<file path="config.mk">
export PLATFORM = asap7
export DESIGN_NAME = nonce_sweeper
export DESIGN_NICKNAME = d
export VERILOG_FILES = /design/src/rtl/nonce_sweeper_pkg.sv /design/src/rtl/nonce_sweeper_golden_reporter.sv /design/src/rtl/nonce_sweeper.sv
export SDC_FILE = /design/constraint.sdc
export NUM_CORES = 1
export LEC_CHECK = 0
export BUFFER_PORTS_ARGS = -buffer_cell BUFx3_ASAP7_75t_R
export CORE_AREA = 1.5 1.5 37.9 38.1
export CORNER = BC
export DETAILED_ROUTE_END_ITERATION = 10
export DIE_AREA = 0 0 39.4 39.6
export GPL_ROUTABILITY_DRIVEN = 0
export PLACE_DENSITY = 0.58
export SLEW_MARGIN = 15
export SYNTH_ARGS = -nofsm -noshare
export SYNTH_HDL_FRONTEND = slang
export SYNTH_SLANG_ARGS = --single-unit
</file>
<file path="constraint.sdc">
# times in ps, capacitances in fF
create_clock -name hash_clk -period 2610 [get_ports hash_clk]
set_clock_uncertainty 15 [all_clocks]
set_input_delay 0 -clock hash_clk [delete_from_list [all_inputs] [get_ports hash_clk]]
set_output_delay 0 -clock hash_clk [all_outputs]
set_load 0.5 [all_outputs]
</file>
<file path="src/rtl/nonce_sweeper_pkg.sv">
// Shared definitions for the nonce sweeper: job field widths, the job and
// hash-request payloads, and the sweep state encoding.
package nonce_sweeper_pkg;

  localparam int unsigned MIDSTATE_W    = 256;
  localparam int unsigned DATA_W        = 96;
  localparam int unsigned NONCE_W       = 32;
  localparam int unsigned HASH_W        = 256;
  localparam int unsigned DEFAULT_TAG_W = 2;
  localparam int unsigned DROP_W        = 8;
  localparam int unsigned JOB_SIZE      = MIDSTATE_W + DATA_W + 2 * NONCE_W;

  typedef enum logic [1:0] {
    ST_IDLE  = 2'd0,
    ST_SWEEP = 2'd1,
    ST_DRAIN = 2'd2
  } sweep_state_e;

  // Job as delivered by the UART receiver.
  typedef struct packed {
    logic [MIDSTATE_W-1:0] midstate;
    logic [DATA_W-1:0]     data;
    logic [NONCE_W-1:0]    nonce_min;
    logic [NONCE_W-1:0]    nonce_max;
  } job_t;

  // Constant part of every hasher request for one job.
  typedef struct packed {
    logic [MIDSTATE_W-1:0] midstate;
    logic [DATA_W-1:0]     data;
  } hash_req_t;

  // An inverted range means there is nothing to issue.
  function automatic logic range_empty(input logic [NONCE_W-1:0] lo,
                                       input logic [NONCE_W-1:0] hi);
    return lo > hi;
  endfunction

endpackage

</file>
<file path="src/rtl/nonce_sweeper_golden_reporter.sv">
// Golden nonce reporter: one-entry pending slot, hold-off counter between
// reports, toggle-style report flag and saturating drop counter.
// Ports:
//   hash_clk, reset          clock, async active-high reset
//   golden, golden_in        qualified winning result and its nonce
//   golden_nonce             last reported nonce, stable between toggles
//   new_golden_nonce         toggles once per reported nonce
//   drop_count               winners lost because the slot was full
module nonce_sweeper_golden_reporter
  import nonce_sweeper_pkg::*;
#(
  parameter int unsigned GOLDEN_HOLD = 64
) (
  input  logic               hash_clk,
  input  logic               reset,
  input  logic               golden,
  input  logic [NONCE_W-1:0] golden_in,
  output logic [NONCE_W-1:0] golden_nonce,
  output logic               new_golden_nonce,
  output logic [DROP_W-1:0]  drop_count
);

  localparam int unsigned HOLD_W = (GOLDEN_HOLD > 1) ? $clog2(GOLDEN_HOLD) : 1;

  logic               pending_vld;
  logic [NONCE_W-1:0] pending_nonce;
  logic [HOLD_W-1:0]  hold;
  logic               report_c;
  logic               slot_free_c;

  assign report_c    = pending_vld && (hold == '0);
  // The slot may be emptied by a report and refilled in the same cycle.
  assign slot_free_c = !pending_vld || report_c;

  // Report pending nonce once the hold-off window has expired.
  always_ff @(posedge hash_clk or posedge reset) begin
    if (reset) begin
      golden_nonce     <= '0;
      new_golden_nonce <= 1'b0;
      hold             <= '0;
    end else if (report_c) begin
      golden_nonce     <= pending_nonce;
      new_golden_nonce <= ~new_golden_nonce;
      hold             <= HOLD_W'(GOLDEN_HOLD - 1);
    end else if (hold != '0) begin
      hold <= hold - HOLD_W'(1);
    end
  end

  // Pending slot fill/empty.
  always_ff @(posedge hash_clk or posedge reset) begin
    if (reset) begin
      pending_vld   <= 1'b0;
      pending_nonce <= '0;
    end else if (golden && slot_free_c) begin
      pending_vld   <= 1'b1;
      pending_nonce <= golden_in;
    end else if (report_c) begin
      pending_vld <= 1'b0;
    end
  end

  // Saturating count of winners that found the slot occupied.
  always_ff @(posedge hash_clk or posedge reset) begin
    if (reset) begin
      drop_count <= '0;
    end else if (golden && !slot_free_c && (drop_count != '1)) begin
      drop_count <= drop_count + DROP_W'(1);
    end
  end

endmodule

</file>
<file path="src/rtl/nonce_sweeper.sv">
// Nonce sweeper: walks [nonce_min, nonce_max] into a pipelined SHA-256d
// hasher, filters returned hashes against a leading-zero difficulty and
// hands winners to the golden reporter.
// Ports:
//   hash_clk, reset                       clock, async active-high reset
//   new_work, midstate, work_data,
//   nonce_min, nonce_max                  job from the receiver
//   hash_ready, hash_start, hash_midstate,
//   hash_data, hash_nonce, hash_tag       request channel to the hasher
//   result_valid, result_hash,
//   result_nonce, result_tag              result channel from the hasher
//   golden_nonce, new_golden_nonce        winner report to the receiver
//   busy, sweep_done, drop_count          status
module nonce_sweeper
  import nonce_sweeper_pkg::*;
#(
  parameter int unsigned ZERO_BITS   = 32,
  parameter int unsigned TAG_W       = DEFAULT_TAG_W,
  parameter int unsigned INFLIGHT_W  = 8,
  parameter int unsigned GOLDEN_HOLD = 64
) (
  input  logic                  hash_clk,
  input  logic                  reset,
  input  logic                  new_work,
  input  logic [MIDSTATE_W-1:0] midstate,
  input  logic [DATA_W-1:0]     work_data,
  input  logic [NONCE_W-1:0]    nonce_min,
  input  logic [NONCE_W-1:0]    nonce_max,
  input  logic                  hash_ready,
  output logic                  hash_start,
  output logic [MIDSTATE_W-1:0] hash_midstate,
  output logic [DATA_W-1:0]     hash_data,
  output logic [NONCE_W-1:0]    hash_nonce,
  output logic [TAG_W-1:0]      hash_tag,
  input  logic                  result_valid,
  input  logic [HASH_W-1:0]     result_hash,
  input  logic [NONCE_W-1:0]    result_nonce,
  input  logic [TAG_W-1:0]      result_tag,
  output logic [NONCE_W-1:0]    golden_nonce,
  output logic                  new_golden_nonce,
  output logic                  busy,
  output logic                  sweep_done,
  output logic [DROP_W-1:0]     drop_count
);

  sweep_state_e          state_q, state_d;
  logic [JOB_SIZE-1:0]   job_flat_c;
  job_t                  job_c;
  hash_req_t             req_q;
  logic [NONCE_W-1:0]    nonce_max_q;
  logic [NONCE_W-1:0]    cur_q;
  logic [TAG_W-1:0]      tag_q;
  logic [INFLIGHT_W-1:0] inflight_q;
  logic                  transfer_c;
  logic                  last_c;
  logic                  golden_c;

  assign job_flat_c = {midstate, work_data, nonce_min, nonce_max};
  assign job_c      = job_t'(job_flat_c);

  assign hash_start    = (state_q == ST_SWEEP);
  assign transfer_c    = hash_start && hash_ready;
  assign last_c        = (cur_q == nonce_max_q);
  assign hash_midstate = req_q.midstate;
  assign hash_data     = req_q.data;
  assign hash_nonce    = cur_q;
  assign hash_tag      = tag_q;
  assign busy          = (state_q != ST_IDLE);
  assign sweep_done    = (state_q == ST_DRAIN) && (inflight_q == '0);

  // State register.
  always_ff @(posedge hash_clk or posedge reset) begin
    if (reset) state_q <= ST_IDLE;
    else       state_q <= state_d;
  end

  // Next-state logic; a new job overrides whatever the sweep was doing.
  always_comb begin
    state_d = state_q;
    unique case (state_q)
      ST_IDLE:  state_d = ST_IDLE;
      ST_SWEEP: if (transfer_c && last_c) state_d = ST_DRAIN;
      ST_DRAIN: if (inflight_q == '0) state_d = ST_IDLE;
      default:  state_d = ST_IDLE;
    endcase
    if (new_work) begin
      state_d = range_empty(job_c.nonce_min, job_c.nonce_max) ? ST_DRAIN : ST_SWEEP;
    end
  end

  // Job latch, tag and nonce cursor. The cursor stops at nonce_max so an
  // all-ones upper bound never wraps back to zero.
  always_ff @(posedge hash_clk or posedge reset) begin
    if (reset) begin
      req_q       <= '0;
      nonce_max_q <= '0;
      cur_q       <= '0;
      tag_q       <= '0;
    end else if (new_work) begin
      req_q.midstate <= job_c.midstate;
      req_q.data     <= job_c.data;
      nonce_max_q    <= job_c.nonce_max;
      cur_q          <= job_c.nonce_min;
      tag_q          <= tag_q + TAG_W'(1);
    end else if (transfer_c && !last_c) begin
      cur_q <= cur_q + NONCE_W'(1);
    end
  end

  // Outstanding requests, including ones from superseded jobs. Clamped at
  // zero so results still in the hasher after a reset are harmless.
  always_ff @(posedge hash_clk or posedge reset) begin
    if (reset) begin
      inflight_q <= '0;
    end else begin
      unique case ({transfer_c, result_valid})
        2'b10:   inflight_q <= inflight_q + INFLIGHT_W'(1);
        2'b01:   if (inflight_q != '0) inflight_q <= inflight_q - INFLIGHT_W'(1);
        default: inflight_q <= inflight_q;
      endcase
    end
  end

  // Winner: current-job tag (pre-update on a coinciding new_work) and
  // enough leading zero bits. Results arriving while idle are stale.
  assign golden_c = result_valid && (state_q != ST_IDLE) && (result_tag == tag_q) &&
                    (result_hash[HASH_W-1 -: ZERO_BITS] == '0);

  generate
    if (ZERO_BITS < HASH_W) begin : g_low_hash
      logic unused_low_hash;
      assign unused_low_hash = ^result_hash[HASH_W-ZERO_BITS-1:0];
    end
  endgenerate

  nonce_sweeper_golden_reporter #(
    .GOLDEN_HOLD(GOLDEN_HOLD)
  ) u_reporter (
    .hash_clk        (hash_clk),
    .reset           (reset),
    .golden          (golden_c),
    .golden_in       (result_nonce),
    .golden_nonce    (golden_nonce),
    .new_golden_nonce(new_golden_nonce),
    .drop_count      (drop_count)
  );

endmodule

</file>
Yosys cells after proc, flatten, opt, wreduce, memory -nomap -nowiden
Index checks and enable logic that the tools add are counted.
Storage, ports and cells
  word-level logic and storage cells: 71
  output and inout bits: 430
  bits of input ports: 711
  bits in registers: 508
Cells by class
  order comparisons: 1
  equal/unequal tests: 10
  $add $sub $neg: 6
  bitwise logic cells: 1
  reductions and logical operators: 27
  mux-type cells: 13
Operators by type and width (count)
  two-way mux 32 bit: 2
  adder 32 x 1 -> 32 bit (second input constant): 1
  equality test 32 bit: 1
  > comparator 32 bit: 1
  zero test 32 bit: 1
  adder 8 x 1 -> 8 bit (second input constant): 2
  case mux 8 bit (2 select lines): 1
  two-way mux 6 bit: 2
  logical AND 1 bit: 11
  nonzero test 2 bit: 5
  zero test 8 bit: 1
  two-way mux 2 bit: 4
  two-way mux 8 bit: 1
  inequality test 8 bit (second input constant): 1
  nonzero test 8 bit: 1
  subtractor 8 x 1 -> 8 bit (second input constant): 1
  zero test 6 bit: 1
  inequality test 3 x 2 -> 1 bit (second input constant): 2
  nonzero test 6 bit: 1
  subtractor 6 x 1 -> 6 bit (second input constant): 1
  equality test 2 x 1 -> 1 bit (second input constant): 2
  equality test 2 bit (second input constant): 2
  case mux 2 bit (2 select lines): 1
  AND reduction 2 bit: 2
  other kinds (7): 10

Logic depth before layout (Yosys ltp)
Gate-level depths: netlist of run 1.
  depth in word-level cells: 6
  depth in mapped cells: 10
  depth with buffers taken out: 10

Hierarchy
A second synthesis of run 1 with hierarchy kept.
Second synthesis, totals
  cells, all modules: 2394
  area, all modules: 351.524 um2
Modules (own cells, without submodules)
  nonce_sweeper: times used 1, area an instance 298.423 um2, cells each 2047
  nonce_sweeper_golden_reporter: times used 1, area an instance 53.100 um2, cells each 347

Worst setup path before layout of run 1
No wires, ideal clock.
  kind: register to register
  start point: register state_q[1]
  end point: register inflight_q[7]
  slack: 2314.3 ps
  library setup time: 14.7 ps
  cell stages (with the launch flop): 11
  arrival time: 266.0 ps
  path buffers: 0
  cells stage by stage: DFFASRHQNx1 > INVx1 > OR3x1 > NAND2x1 > FAx1 > FAx1 > AND3x1 > AND4x1 > INVx1 > AO21x1 > XOR2x2
On the way
  cells in the longest elaborated chain, start to end: 5
  elaborated cells between the ends (all ways): 8
  those cells by class: 4 x eq/ne; 1 x mux; 3 x reduce/logical
Ends and longest elaborated chain
  start, declared: line nonce_sweeper.sv:46  | sweep_state_e state_q, state_d;
  start signal, assigned: line nonce_sweeper.sv:74  | else state_q <= state_d;
  equality test 2 x 1 -> 1 bit *: line nonce_sweeper.sv:61  | assign hash_start = (state_q == ST_SWEEP);
  logical AND 1 bit *: line nonce_sweeper.sv:62  | assign transfer_c = hash_start && hash_ready;
  equality test 2 x 1 -> 1 bit / equality test 2 bit (equally long branches): line nonce_sweeper.sv:116  | unique case ({transfer_c, result_valid})
  inequality test 2 bit (no source line) / nonzero test 2 bit (equally long branches)
  AND reduction 2 bit (no source line)
  end signal, assigned: line nonce_sweeper.sv:117  | 2'b10: inflight_q <= inflight_q + INFLIGHT_W'(1);
  end signal, assigned: line nonce_sweeper.sv:118  | 2'b01: if (inflight_q != '0) inflight_q <= inflight_q - INFLIGHT_W'(1);
  end signal, assigned: line nonce_sweeper.sv:119  | default: inflight_q <= inflight_q;
  end, declared: line nonce_sweeper.sv:53  | logic [INFLIGHT_W-1:0] inflight_q;
Mark *: on every way between the ends. The rest lies on a longest branch, timed or not.
A chain may end at the register's enable or synchronous reset.

==> results of run 1 <==
-- through the flow --
stage                     cell area, sq um  util [%]  power, mW
after floorplan                        377         -      0.415
after global placement                 459      34.7      0.475
after detailed placement               459      34.7      0.476
after CTS                              532      40.2      0.746
after global routing                   606      45.7      0.809
final                                  606      45.7      0.785
-- metal layers --
| layer | up-vias | track usage (%) |
|---|---|---|
| M6 | 0 | 0 |
| M3 | 2984 | 16.3 |
| M5 | 2 | 2.92 |
| M2 | 19241 | 21.0 |
| M4 | 534 | 5.71 |
| M1 | 13314 | - |
| M7 | - | 0 |
-- flip-flops by register name, summed over array words and instances, names as in the netlist, 8 cells and up --
name                      flops
hash_data                    96
hash_midstate               256
hash_nonce                   32
inflight_q                    8
nonce_max_q                  32
u_reporter.drop_count         8
u_reporter.golden_nonce      32
u_reporter.pending_nonce     32
-- cell type report --
type	count	area (sq um)	share of cell area (%)
inverter	485	21.3	3.51
clock inverter	14	1.91	0.315
tap	338	9.86	1.63
timing repair buffer	2753	216	35.6
sequential	508	193	31.8
tie	508	22.2	3.67
clock buffer	41	11.1	1.83
multi-input combinational	1289	131	21.6
-- power groups by stage --
stage / combinational [mW] / sequential [mW] / clock (mW)
floorplan: 0.0977 / 0.317 / 0
global placement: 0.166 / 0.309 / 0
detailed placement: 0.166 / 0.309 / 0
CTS: 0.200 / 0.304 / 0.243
global route: 0.253 / 0.305 / 0.251
finish: 0.243 / 0.304 / 0.239
-- cells by family (layout without fill, tap and decap cells) --
kind of cell / Yosys count / after routing / share of synthesized area [%]
compound gates: 575 / 575 / 17.4
xor+xnor: 65 / 65 / 2.95
fa+ha+maj: 5 / 5 / 0.226
buf+inv: 613 / 3293 / 8.69
flops: 508 / 508 / 54.3
other cells: 1 / 508 / 0.0123
simple gates: 644 / 644 / 16.3
-- repair_timing --
item	CTS	global route
setup buffers	0	0
endpoints found under the hold margin	648	648
gates resized for setup	0	0
setup endpoints to repair	0	0
hold buffers	825	992
-- path summary, 6_finish.rpt --
kind | startpoint | end | slack (ps)
worst max-delay path | new_work | hash_midstate[120]$_DFFE_PP0P_ | 2078
worst min-delay path | midstate[77] | hash_midstate[77]$_DFFE_PP0P_ | -52
worst max register to register | state_q[1]$_DFFE_PP0P_ | u_reporter.pending_nonce[16]$_DFFE_PP0P_ | 2216
worst min register to register | u_reporter.hold[4]$_DFFE_PP0P_ | u_reporter.hold[4]$_DFFE_PP0P_ | 24
max in group asynchronous | reset | hash_midstate[204]$_DFFE_PP0P_ | 2358
min in group asynchronous | reset | nonce_max_q[12]$_DFFE_PP0P_ | 15
-- worst min-delay path: stages --
cell	delay, ps
BUFx2	11
BUFx3	11
BUFx2	12
OA21x2	15
BUFx2	12
-- placed cells by master, fill, tap and decap left out, types with 8 or more instances in the layout --
master and instances:
OR4x1 28, INVx1 483, XNOR2x2 52, AO221x1 11, AND2x2 31, DFFASRHQNx1 508, OR2x2 13, BUFx8 8
TIEHIx1 508, BUFx16f 31, OR3x1 21, AND3x1 10, AND4x1 19, BUFx2 1820, OAI21x1 13, BUFx3 924
OR5x1 14, AO21x1 27, NOR2x1 23, AOI22x1 9, BUFx6f 9, OA211x2 23, OA21x2 461, XOR2x2 12
NAND2x1 474
==> implementation parameters, run 1 <==
Parameter                              Value

Status
  Result of the run    finished with violations
  Violated checks    negative hold slack, max-slew violations

Pwr
  Max rail drop VDD    roughly 640 uV
  Power dissipated by switching net loads    233 uW
  Sequential cell fraction of total power    approximately two fifths
  Cell area power density    about 1300 mW/mm^2
  Fraction of power spent switching nets    29.7%
  Standby leakage power    337 nW
  Internal power summed over all cells    551 uW
  Share of power burned in combinational logic    30.9%
  Clock group share of total power    30.4%

Synth
  Total of warnings raised by yosys    1
  Count of unique library cells instantiated by Yosys    39
  Post-Syn Area    354 sq um
  Post-synth top area share    54.3%
  Sequential cell area fraction in the yosys report    54.3%
  Post-synthesis sequential element count    slightly above 500
  Library cell with the largest summed area after synthesis    DFFASRHQNx1
  Commonest cells in the netlist    DFFASRHQNx1, INVx1, NAND2x1, OA21x2, BUFx2
  Mean instance size in the synthesized netlist    between 0.1 and 0.15 sq um
  Synth area leaders    DFFASRHQNx1, OA21x2, NAND2x1
  Fraction of synthesis flops using an asynchronous set or reset pin    between 90% and 100%
  Most used flip-flop cell after synthesis    DFFASRHQNx1
  Cells after synthesis    2411
  Most repeated cell in the gate-level netlist after synthesis    DFFASRHQNx1

Floorplan
  Vertical extent of the die    approximately 40 um
  Effective utilization at floorplan    a little over a quarter
  Row Count    135
  I/O pin total    around 1100
  Die outline width    39.4 um
  Core ar.    0.00132 sq mm
  Die footprint    0.00156 sq mm

Worst hold path
  Class of the tightest hold or removal check    in -> reg
  Number of instances on the worst hold path    5

Layout
  Ant. Diodes    0
  Layout cell share with drive strength beyond 1    61.1%
  Final cell count without fillers    5936
  Area Growth Syn to Fin    70.8%
  Count of nets after finishing    6288
  Filler Cells Inserted    approximately 6200

Drt
  Wire length per cell    between 2 and 2.5 um
  Routed length on M3    approximately 6300 um
  Length of routed M4 wiring    2330 um
  DRC violations left    0
  Average via count per standard cell    6.08
  Number of routed nets with antenna violations    0
  Violation count after the first detailed-route iteration    727
  Final WL    14000 um
  Via count of the routed design    36075
  Number of detailed-routing iterations run before antenna repair    4
  Wire length on M2    ~4700 um

Worst setup path
  Startpoint-to-endpoint class of the critical path    in -> reg
  Category of cells accounting for the largest share of critical-path delay    buffers and inverters
  Number of buffers and inverters on the critical path    8
  Cell depth of the worst setup path    10
  Arrival time at the worst endpoint    ~600 ps
  Critical Path End Type    flop
  Worst path max stage delay    around 67 ps
  Endpoint required time on the critical path    2662 ps
  Worst r2r path cells    10
  Ordered list of cells on the worst path    BUFx3 > INVx3 > BUFx6f > BUFx16f > BUFx3 > BUFx6f > NAND2x1 > OA21x2 > BUFx2 > BUFx2
  Critical-path cell with the highest stage delay    INVx3
  Largest fanout on the critical path    97
  Worst setup SP type    input port

Clocking
  CTS buffer count    30
  Post-CTS clock slew at the launch and capture registers of the worst setup and hold paths    15 ps
  CTS sink cnt    about 500
  Maximum number of buffers from clock root to sink    3
  TritonCTS clock tree    done
  Clock root buffer    BUFx8
  Clock latency reported for the late side of the worst-skew pair    83 ps
  Number of H-tree levels    1

Timing
  Number of pins with negative max-slew slack in the final report    32
  Final Worst Setup Slack    2078 ps
  Total negative slack for setup checks    0 ps
  Period minus WS final    532 ps
  Final hold vios    approximately 370
  RSZ-0062 raised after global routing    false
  Final setup violating endpoints    0
  Fmax    1880 MHz
  Post-route clock period utilization    20.4%
  Max transition margin    -9.20%
  Transition time at the pin with the least slew margin    349 ps
  Final-layout worst hold slack    -51.9 ps

Global routing
  Via count of the first global-routing pass    27670
  Global-route wire length before repair    around 18000 um
  Overall overflow remaining after global route    0
  Overall fraction of global-route tracks in use    9.24%
  Largest net degree at the start of global routing    122

Place
  Count of port buffers added during placement    916
  HPWL after detailed placement    9600 um
  DP Cell Count    a little over 4000
  DP Worst Slack    2146 ps

Run
  Maximum capacitance violations    0
(Power assumes the default switching activity.)
==> run 2: changes to the inputs <==
- clock period: 2610 -> 540 ps (I/O delays scaled with it)
==> run 2 against run 1 <==
The run ends with negative hold slack unresolved. Sequential power rose to 4.8 times the previous value. Global-route usage about the same. Routed wire length is 0.88% lower. Power rose to 4.8 times the previous value. Hold slack worse by 2.3 ps. Critical path depth fell by 2. Sequential cell count did not move. Clock power grew to 4.8 times the previous value. Core utilization up 0.11 points. Critical path type is now reg -> reg. Largest cell class unchanged. Largest power group unchanged.
==> implementation parameters, run 2 (synthesized netlist as in run 1, its figures left out) <==
Parameter                              Value

Status
  Result of the run    finished with violations (unchanged)
  Violated checks    negative hold slack (was negative hold slack, max-slew violations)

Timing
  Final hold vios    378 (was 374)
  Fmax    2580 MHz
  Final setup violating endpoints    0 (unchanged)
  Max transition margin    17.5% (was -9.20%)
  Final-layout worst hold slack    -54.2 ps (was -51.9 ps)
  Number of pins with negative max-slew slack in the final report    0 (was 32)
  Total negative slack for setup checks    0 ps (unchanged)
  Transition time at the pin with the least slew margin    264 ps (was 349 ps)
  Period minus WS final    388 ps
  Post-route clock period utilization    71.8%
  RSZ-0062 raised after global routing    false (unchanged)

Global routing
  Overall fraction of global-route tracks in use    9.21% (was 9.24%)
  Via count of the first global-routing pass    27943 (was 27670)
  Largest net degree at the start of global routing    94 (was 122)
  Overall overflow remaining after global route    0 (unchanged)
  Global-route wire length before repair    17700 um (was 17800 um)

Worst setup path
  Top cell by count, worst path    AND4x1
  Endpoint required time on the critical path    587 ps (was 2662 ps)
  Worst path max stage delay    96 ps (was 67 ps)
  Critical Path End Type    flop (unchanged)
  Startpoint-to-endpoint class of the critical path    reg -> reg (was in -> reg)
  Largest fanout on the critical path    34 (was 97)
  Category of cells accounting for the largest share of critical-path delay    simple AND/OR/NAND/NOR gates (was buffers and inverters)
  Critical-path cell with the highest stage delay    AO21x1 (was INVx3)
  Ordered list of cells on the worst path    XNOR2x2 > AND4x1 > AND4x1 > AND3x1 > AO21x1 > OR5x1 > OA211x2 > BUFx2 (was BUFx3 > INVx3 > BUFx6f > BUFx16f > BUFx3 > BUFx6f > NAND2x1 > OA21x2 > BUFx2 > BUFx2)
  Number of buffers and inverters on the critical path    1 (was 8)
  Worst setup SP type    flop (was input port)
  Arrival time at the worst endpoint    435 ps (was 584 ps)

Clocking
  CTS buffer count    30 (unchanged)
  TritonCTS clock tree    done (unchanged)
  CTS sink cnt    508 (unchanged)
  Maximum number of buffers from clock root to sink    3 (unchanged)
  Clock latency reported for the late side of the worst-skew pair    88 ps (was 83 ps)
  Clock root buffer    BUFx8 (unchanged)
  Setup bufs post-CTS    0 (unchanged)
  Number of buffers inserted by hold repair at cts    828 (was 825)
  Number of H-tree levels    1 (unchanged)
  Post-CTS clock slew at the launch and capture registers of the worst setup and hold paths    16 ps (was 15 ps)

Drt
  Via count of the routed design    36109 (was 36075)
  Violation count after the first detailed-route iteration    734 (was 727)
  Wire length per cell    2.33 um (was 2.36 um)
  Number of detailed-routing iterations run before antenna repair    4 (unchanged)
  Number of routed nets with antenna violations    0 (unchanged)
  Final WL    13900 um (was 14000 um)
  Average via count per standard cell    6.06 (was 6.08)
  DRC violations left    0 (unchanged)

Floorplan
  Core ar.    0.00132 sq mm (unchanged)
  Die outline width    39.4 um (unchanged)
  Die footprint    0.00156 sq mm (unchanged)
  Effective utilization at floorplan    26.8% (unchanged)
  Vertical extent of the die    39.6 um (unchanged)
  I/O pin total    1141 (unchanged)
  Row Count    135 (unchanged)

Layout
  Layout cell share with drive strength beyond 1    61.3% (was 61.1%)
  Post-Route Utilization    45.8% (was 45.7%)
  Top library cells by usage in the layout, fill and taps aside    BUFx2, BUFx3, DFFASRHQNx1, TIEHIx1, INVx1 (unchanged)
  Post-route design area    607 sq um (was 606 sq um)
  Count of nets after finishing    6308 (was 6288)
  Most common cell after layout, fill and taps aside    BUFx2 (unchanged)
  Ant. Diodes    0 (unchanged)
  Area Growth Syn to Fin    71.3% (was 70.8%)
  Max reg flops    256 (unchanged)

Pwr
  Cell area power density    6230 mW/mm^2 (was 1300 mW/mm^2)
  Power Total    3.78 mW (was 785 uW)
  Standby leakage power    338 nW (was 337 nW)
  Max rail drop VDD    3060 uV (was 639 uV)

Worst hold path
  Class of the tightest hold or removal check    in -> reg (unchanged)

Place
  Placement-stage cell area    461 sq um (was 459 sq um)
  Count of port buffers added during placement    916 (unchanged)
  HPWL after detailed placement    9600 um (about the same)

Run
  Maximum capacitance violations    0 (unchanged)
## run 2: cell count changes in the layout (fill, tap and decap cells not counted), moves of 2 or more
cell	before	now
BUFx16f	31	28
BUFx2	1820	1822
BUFx24	0	2
BUFx3	924	940
BUFx8	8	6
INVx5	2	6
## run 2: per-stage QoR
| stage | hold WS [ps] | std cells | worst slack [ps] |
|---|---|---|---|
| final | -54.2 | 5955 | 152 |
| after global routing | -59.7 | 5955 | 135 |
| after CTS | -95.1 | 4961 | 144 |
| after detailed placement | -0.247 | 4079 | 170 |
| after global placement | 0.117 | 4079 | 175 |
| after floorplan | -14.3 | 2918 | 38.3 |
## run 2: final timing paths
| path | start | slack [ps] | endpoint | cells past startpoint |
|---|---|---|---|---|
| min in group asynchronous | reset | 22 | hash_nonce[21]$_DFFE_PP0P_ | 10 |
| min | midstate[138] | -54 | hash_midstate[138]$_DFFE_PP0P_ | 5 |
| max in group asynchronous | reset | 356 | hash_midstate[27]$_DFFE_PP0P_ | 12 |
| max reg2reg | hash_nonce[0]$_DFFE_PP0P_ | 152 | hash_nonce[13]$_DFFE_PP0P_ | 8 |
| max | hash_nonce[0]$_DFFE_PP0P_ | 152 | hash_nonce[13]$_DFFE_PP0P_ | 8 |
| min reg2reg | u_reporter.hold[4]$_DFFE_PP0P_ | 23 | u_reporter.hold[4]$_DFFE_PP0P_ | 1 |
## run 2: area by class of cell
cell class	instances	area (sq um)
inverters	485	21.3
well taps	338	9.86
clock buffers	37	10.4
clock inverters	17	2.04
fillers	6155	718
repair buffers	2773	218
flip-flops and latches	508	193
tie cells	508	22.2
multi-input cells	1289	131
## run 2: power breakdown
group          switching [mW]  internal, mW
registers               0.123          1.34
logic                   0.449         0.727
clock network           0.565         0.576
total                    1.14          2.65
## run 2: layer usage
| layer | GRT usage (%) | vias up | wire (um) |
|---|---|---|---|
| M1 | - | 13353 | - |
| M7 | 0.0496 | - | 8 |
| M4 | 5.98 | 562 | 2180 |
| M6 | 0 | 2 | 1 |
| M5 | 2.95 | 4 | 715 |
| M2 | 20.0 | 19279 | 4710 |
| M3 | 16.7 | 2909 | 6250 |
## run 2: worst reg2reg max path, stage by stage, from the launching register on
cell and delay, ps:
DFFASRHQNx1 64, XNOR2x2 29, AND4x1 23, AND4x1 29
AND3x1 24, AO21x1 96, OR5x1 50, OA211x2 20
BUFx2 14
==> run 3: changes to the inputs <==
- clock period: 540 -> 360 ps (I/O delays scaled with it)
==> run 3 against run 2 <==
First-iteration DRC count is 11% lower. Routed wire length down 1.1%. Sequential share of layout area decreased by 0.11 points. Critical endpoint is now hash_nonce[31]$_DFFE_PP0P_. Critical path type unchanged. Cell area is 0.34% higher. Non-clock buffer count increased by 25. The run still ends with negative hold slack unresolved.
==> implementation parameters, run 3 (synthesized netlist as in run 1, its figures left out) <==
Parameter                              Value

Floorplan
  Die outline width    39.4 um (unchanged)
  Core ar.    0.00132 sq mm (unchanged)
  I/O pin total    1141 (unchanged)
  Vertical extent of the die    39.6 um (unchanged)
  Die footprint    0.00156 sq mm (unchanged)
  Effective utilization at floorplan    26.8% (unchanged)
  Row Count    135 (unchanged)

Clocking
  Clock root buffer    BUFx8 (unchanged)
  Maximum number of buffers from clock root to sink    3 (unchanged)
  Setup bufs post-CTS    0 (unchanged)
  Number of H-tree levels    1 (unchanged)
  TritonCTS clock tree    done (unchanged)
  Clock latency reported for the late side of the worst-skew pair    84 ps (was 88 ps)
  Post-CTS clock slew at the launch and capture registers of the worst setup and hold paths    15 ps (was 16 ps)
  CTS sink cnt    508 (unchanged)
  CTS buffer count    30 (unchanged)

Worst setup path
  Arrival time at the worst endpoint    371 ps (was 435 ps)
  Critical-path cell with the highest stage delay    DFFASRHQNx1 (was AO21x1)
  Startpoint-to-endpoint class of the critical path    reg -> reg (unchanged)
  Worst path max stage delay    54 ps (was 96 ps)
  Worst setup SP type    flop (unchanged)
  Number of buffers and inverters on the critical path    0 (was 1)
  Critical Path End Type    flop (unchanged)
  R2R setup slack    38 ps (was 152 ps)
  Largest fanout on the critical path    11 (was 34)
  Category of cells accounting for the largest share of critical-path delay    simple AND/OR/NAND/NOR gates (unchanged)
  Top cell by count, worst path    OR4x1 (was AND4x1)
  Ordered list of cells on the worst path    OR4x2 > OR4x1 > OR3x1 > OR4x1 > XNOR2x1 > AND3x1 > AO221x1 (was XNOR2x2 > AND4x1 > AND4x1 > AND3x1 > AO21x1 > OR5x1 > OA211x2 > BUFx2)
  Endpoint required time on the critical path    408 ps (was 587 ps)

Layout
  Top library cells by usage in the layout, fill and taps aside    BUFx2, BUFx3, DFFASRHQNx1, TIEHIx1, INVx1 (unchanged)
  Most common cell after layout, fill and taps aside    BUFx2 (unchanged)
  Area Growth Syn to Fin    71.8% (was 71.3%)
  Ant. Diodes    0 (unchanged)
  Max reg flops    256 (unchanged)
  Filler Cells Inserted    6255 (was 6155)
  Count of nets after finishing    6333 (was 6308)
  Layout cell share with drive strength beyond 1    61.4% (was 61.3%)

Global routing
  Global-route wire length before repair    17800 um (was 17700 um)
  Overall overflow remaining after global route    0 (unchanged)
  Via count of the first global-routing pass    28270 (was 27943)
  Largest net degree at the start of global routing    152 (was 94)
  Overall fraction of global-route tracks in use    9.24% (was 9.21%)

Timing
  Period minus WS final    322 ps (was 388 ps)
  Final setup violating endpoints    0 (unchanged)
  Final-layout worst hold slack    -62.9 ps (was -54.2 ps)
  Fmax    3100 MHz (was 2580 MHz)
  Number of pins with negative max-slew slack in the final report    0 (unchanged)
  Max transition margin    19.0% (was 17.5%)
  Total negative slack for setup checks    0 ps (unchanged)
  Final hold vios    374 (was 378)
  Final Worst Setup Slack    37.6 ps (was 152 ps)
  RSZ-0062 raised after global routing    false (unchanged)
  Transition time at the pin with the least slew margin    259 ps (was 264 ps)
  Post-route clock period utilization    89.6% (was 71.8%)

Pwr
  Internal power summed over all cells    4.02 mW (was 2.65 mW)
  Clock group share of total power    30.6% (was 30.2%)
  Standby leakage power    339 nW (was 338 nW)
  Power dissipated by switching net loads    1.70 mW (was 1.14 mW)
  Sequential cell fraction of total power    38.4% (was 38.8%)
  Cell area power density    9380 mW/mm^2 (was 6230 mW/mm^2)
  Fraction of power spent switching nets    29.7% (was 30.1%)
  Share of power burned in combinational logic    31.0% (was 31.1%)
  Max rail drop VDD    4800 uV (was 3060 uV)

Drt
  Number of detailed-routing iterations run before antenna repair    4 (unchanged)
  Via count of the routed design    35939 (was 36109)
  Violation count after the first detailed-route iteration    650 (was 734)
  Wire length per cell    2.29 um (was 2.33 um)
  Final WL    13700 um (was 13900 um)
  Average via count per standard cell    6.01 (was 6.06)
  Number of routed nets with antenna violations    0 (unchanged)
  DRC violations left    0 (unchanged)

Place
  HPWL after detailed placement    9660 um (was 9600 um)
  Count of port buffers added during placement    916 (unchanged)
  DP Worst Slack    47.2 ps (was 170 ps)

Status
  Result of the run    finished with violations (unchanged)
  Violated checks    negative hold slack (unchanged)

Worst hold path
  Class of the tightest hold or removal check    in -> reg (unchanged)

Run
  Maximum capacitance violations    0 (unchanged)
[run 3: power by group through the flow]
stage	Clock, mW	Combinational (mW)	Sequential [mW]
after floorplan	0	0.708	2.23
after global placement	0	1.21	2.23
after detailed placement	0	1.22	2.23
after CTS	1.78	1.47	2.19
after global routing	1.83	1.85	2.20
final	1.75	1.77	2.19
[run 3: metal layers]
metal / wire length [um] / share of wire [%] / GRT usage (%) / up-vias
M7: 0 / 0 / 0.0780 / -
M6: 0 / 0 / 0 / 0
M5: 737 / 5.4 / 3.09 / 10
M4: 2140 / 16 / 5.81 / 570
M3: 6180 / 45 / 16.4 / 2778
M2: 4650 / 34 / 20.5 / 19179
M1: - / - / - / 13402
[run 3: layout make-up]
type	count	area, sq um	area share, %
clock inverter	14	1.75	0.287
clock buffer	39	11.1	1.82
inverter	485	21.4	3.51
multi-input combinational	1289	131	21.5
tie	508	22.2	3.65
timing repair buffer	2798	219	36.0
sequential	508	193	31.6
tap	338	9.86	1.62
[run 3: path summary, 6_finish.rpt]
check | start | end | depth (start not counted)
worst max register to register | hash_nonce[3]$_DFFE_PP0P_ | hash_nonce[31]$_DFFE_PP0P_ | 7
min in group asynchronous | reset | hash_midstate[82]$_DFFE_PP0P_ | 9
worst min register to register | u_reporter.hold[4]$_DFFE_PP0P_ | u_reporter.hold[4]$_DFFE_PP0P_ | 1
worst min-delay path | result_nonce[9] | u_reporter.pending_nonce[9]$_DFFE_PP0P_ | 4
max in group asynchronous | reset | hash_data[2]$_DFFE_PP0P_ | 9
worst max-delay path | hash_nonce[3]$_DFFE_PP0P_ | hash_nonce[31]$_DFFE_PP0P_ | 7
[run 3: tightest hold or removal path: cells and delay by family]
| kind | cells | cell delay, ps |
|---|---|---|
| buffers and inverters | 3 | 35 |
| AOI/OAI and AO/OA | 1 | 16 |
[run 3: what timing repair did]
item,4_1_cts,5_1_grt
hold buffers,831,1000
gates resized for setup,0,0
hold endpoints to repair,943,607
[run 3: per-stage QoR]
stage,std cells,hold slack [ps],power (mW),utilization [%],instance area [sq um]
after global placement,4095,0.109,3.44,34.9,463
after floorplan,2918,-14.3,2.94,-,377
final,5979,-62.9,5.71,46.0,609
after detailed placement,4095,0.257,3.45,34.9,463
after CTS,4979,-91.8,5.43,40.5,536
after global routing,5979,-68.4,5.88,46.0,609
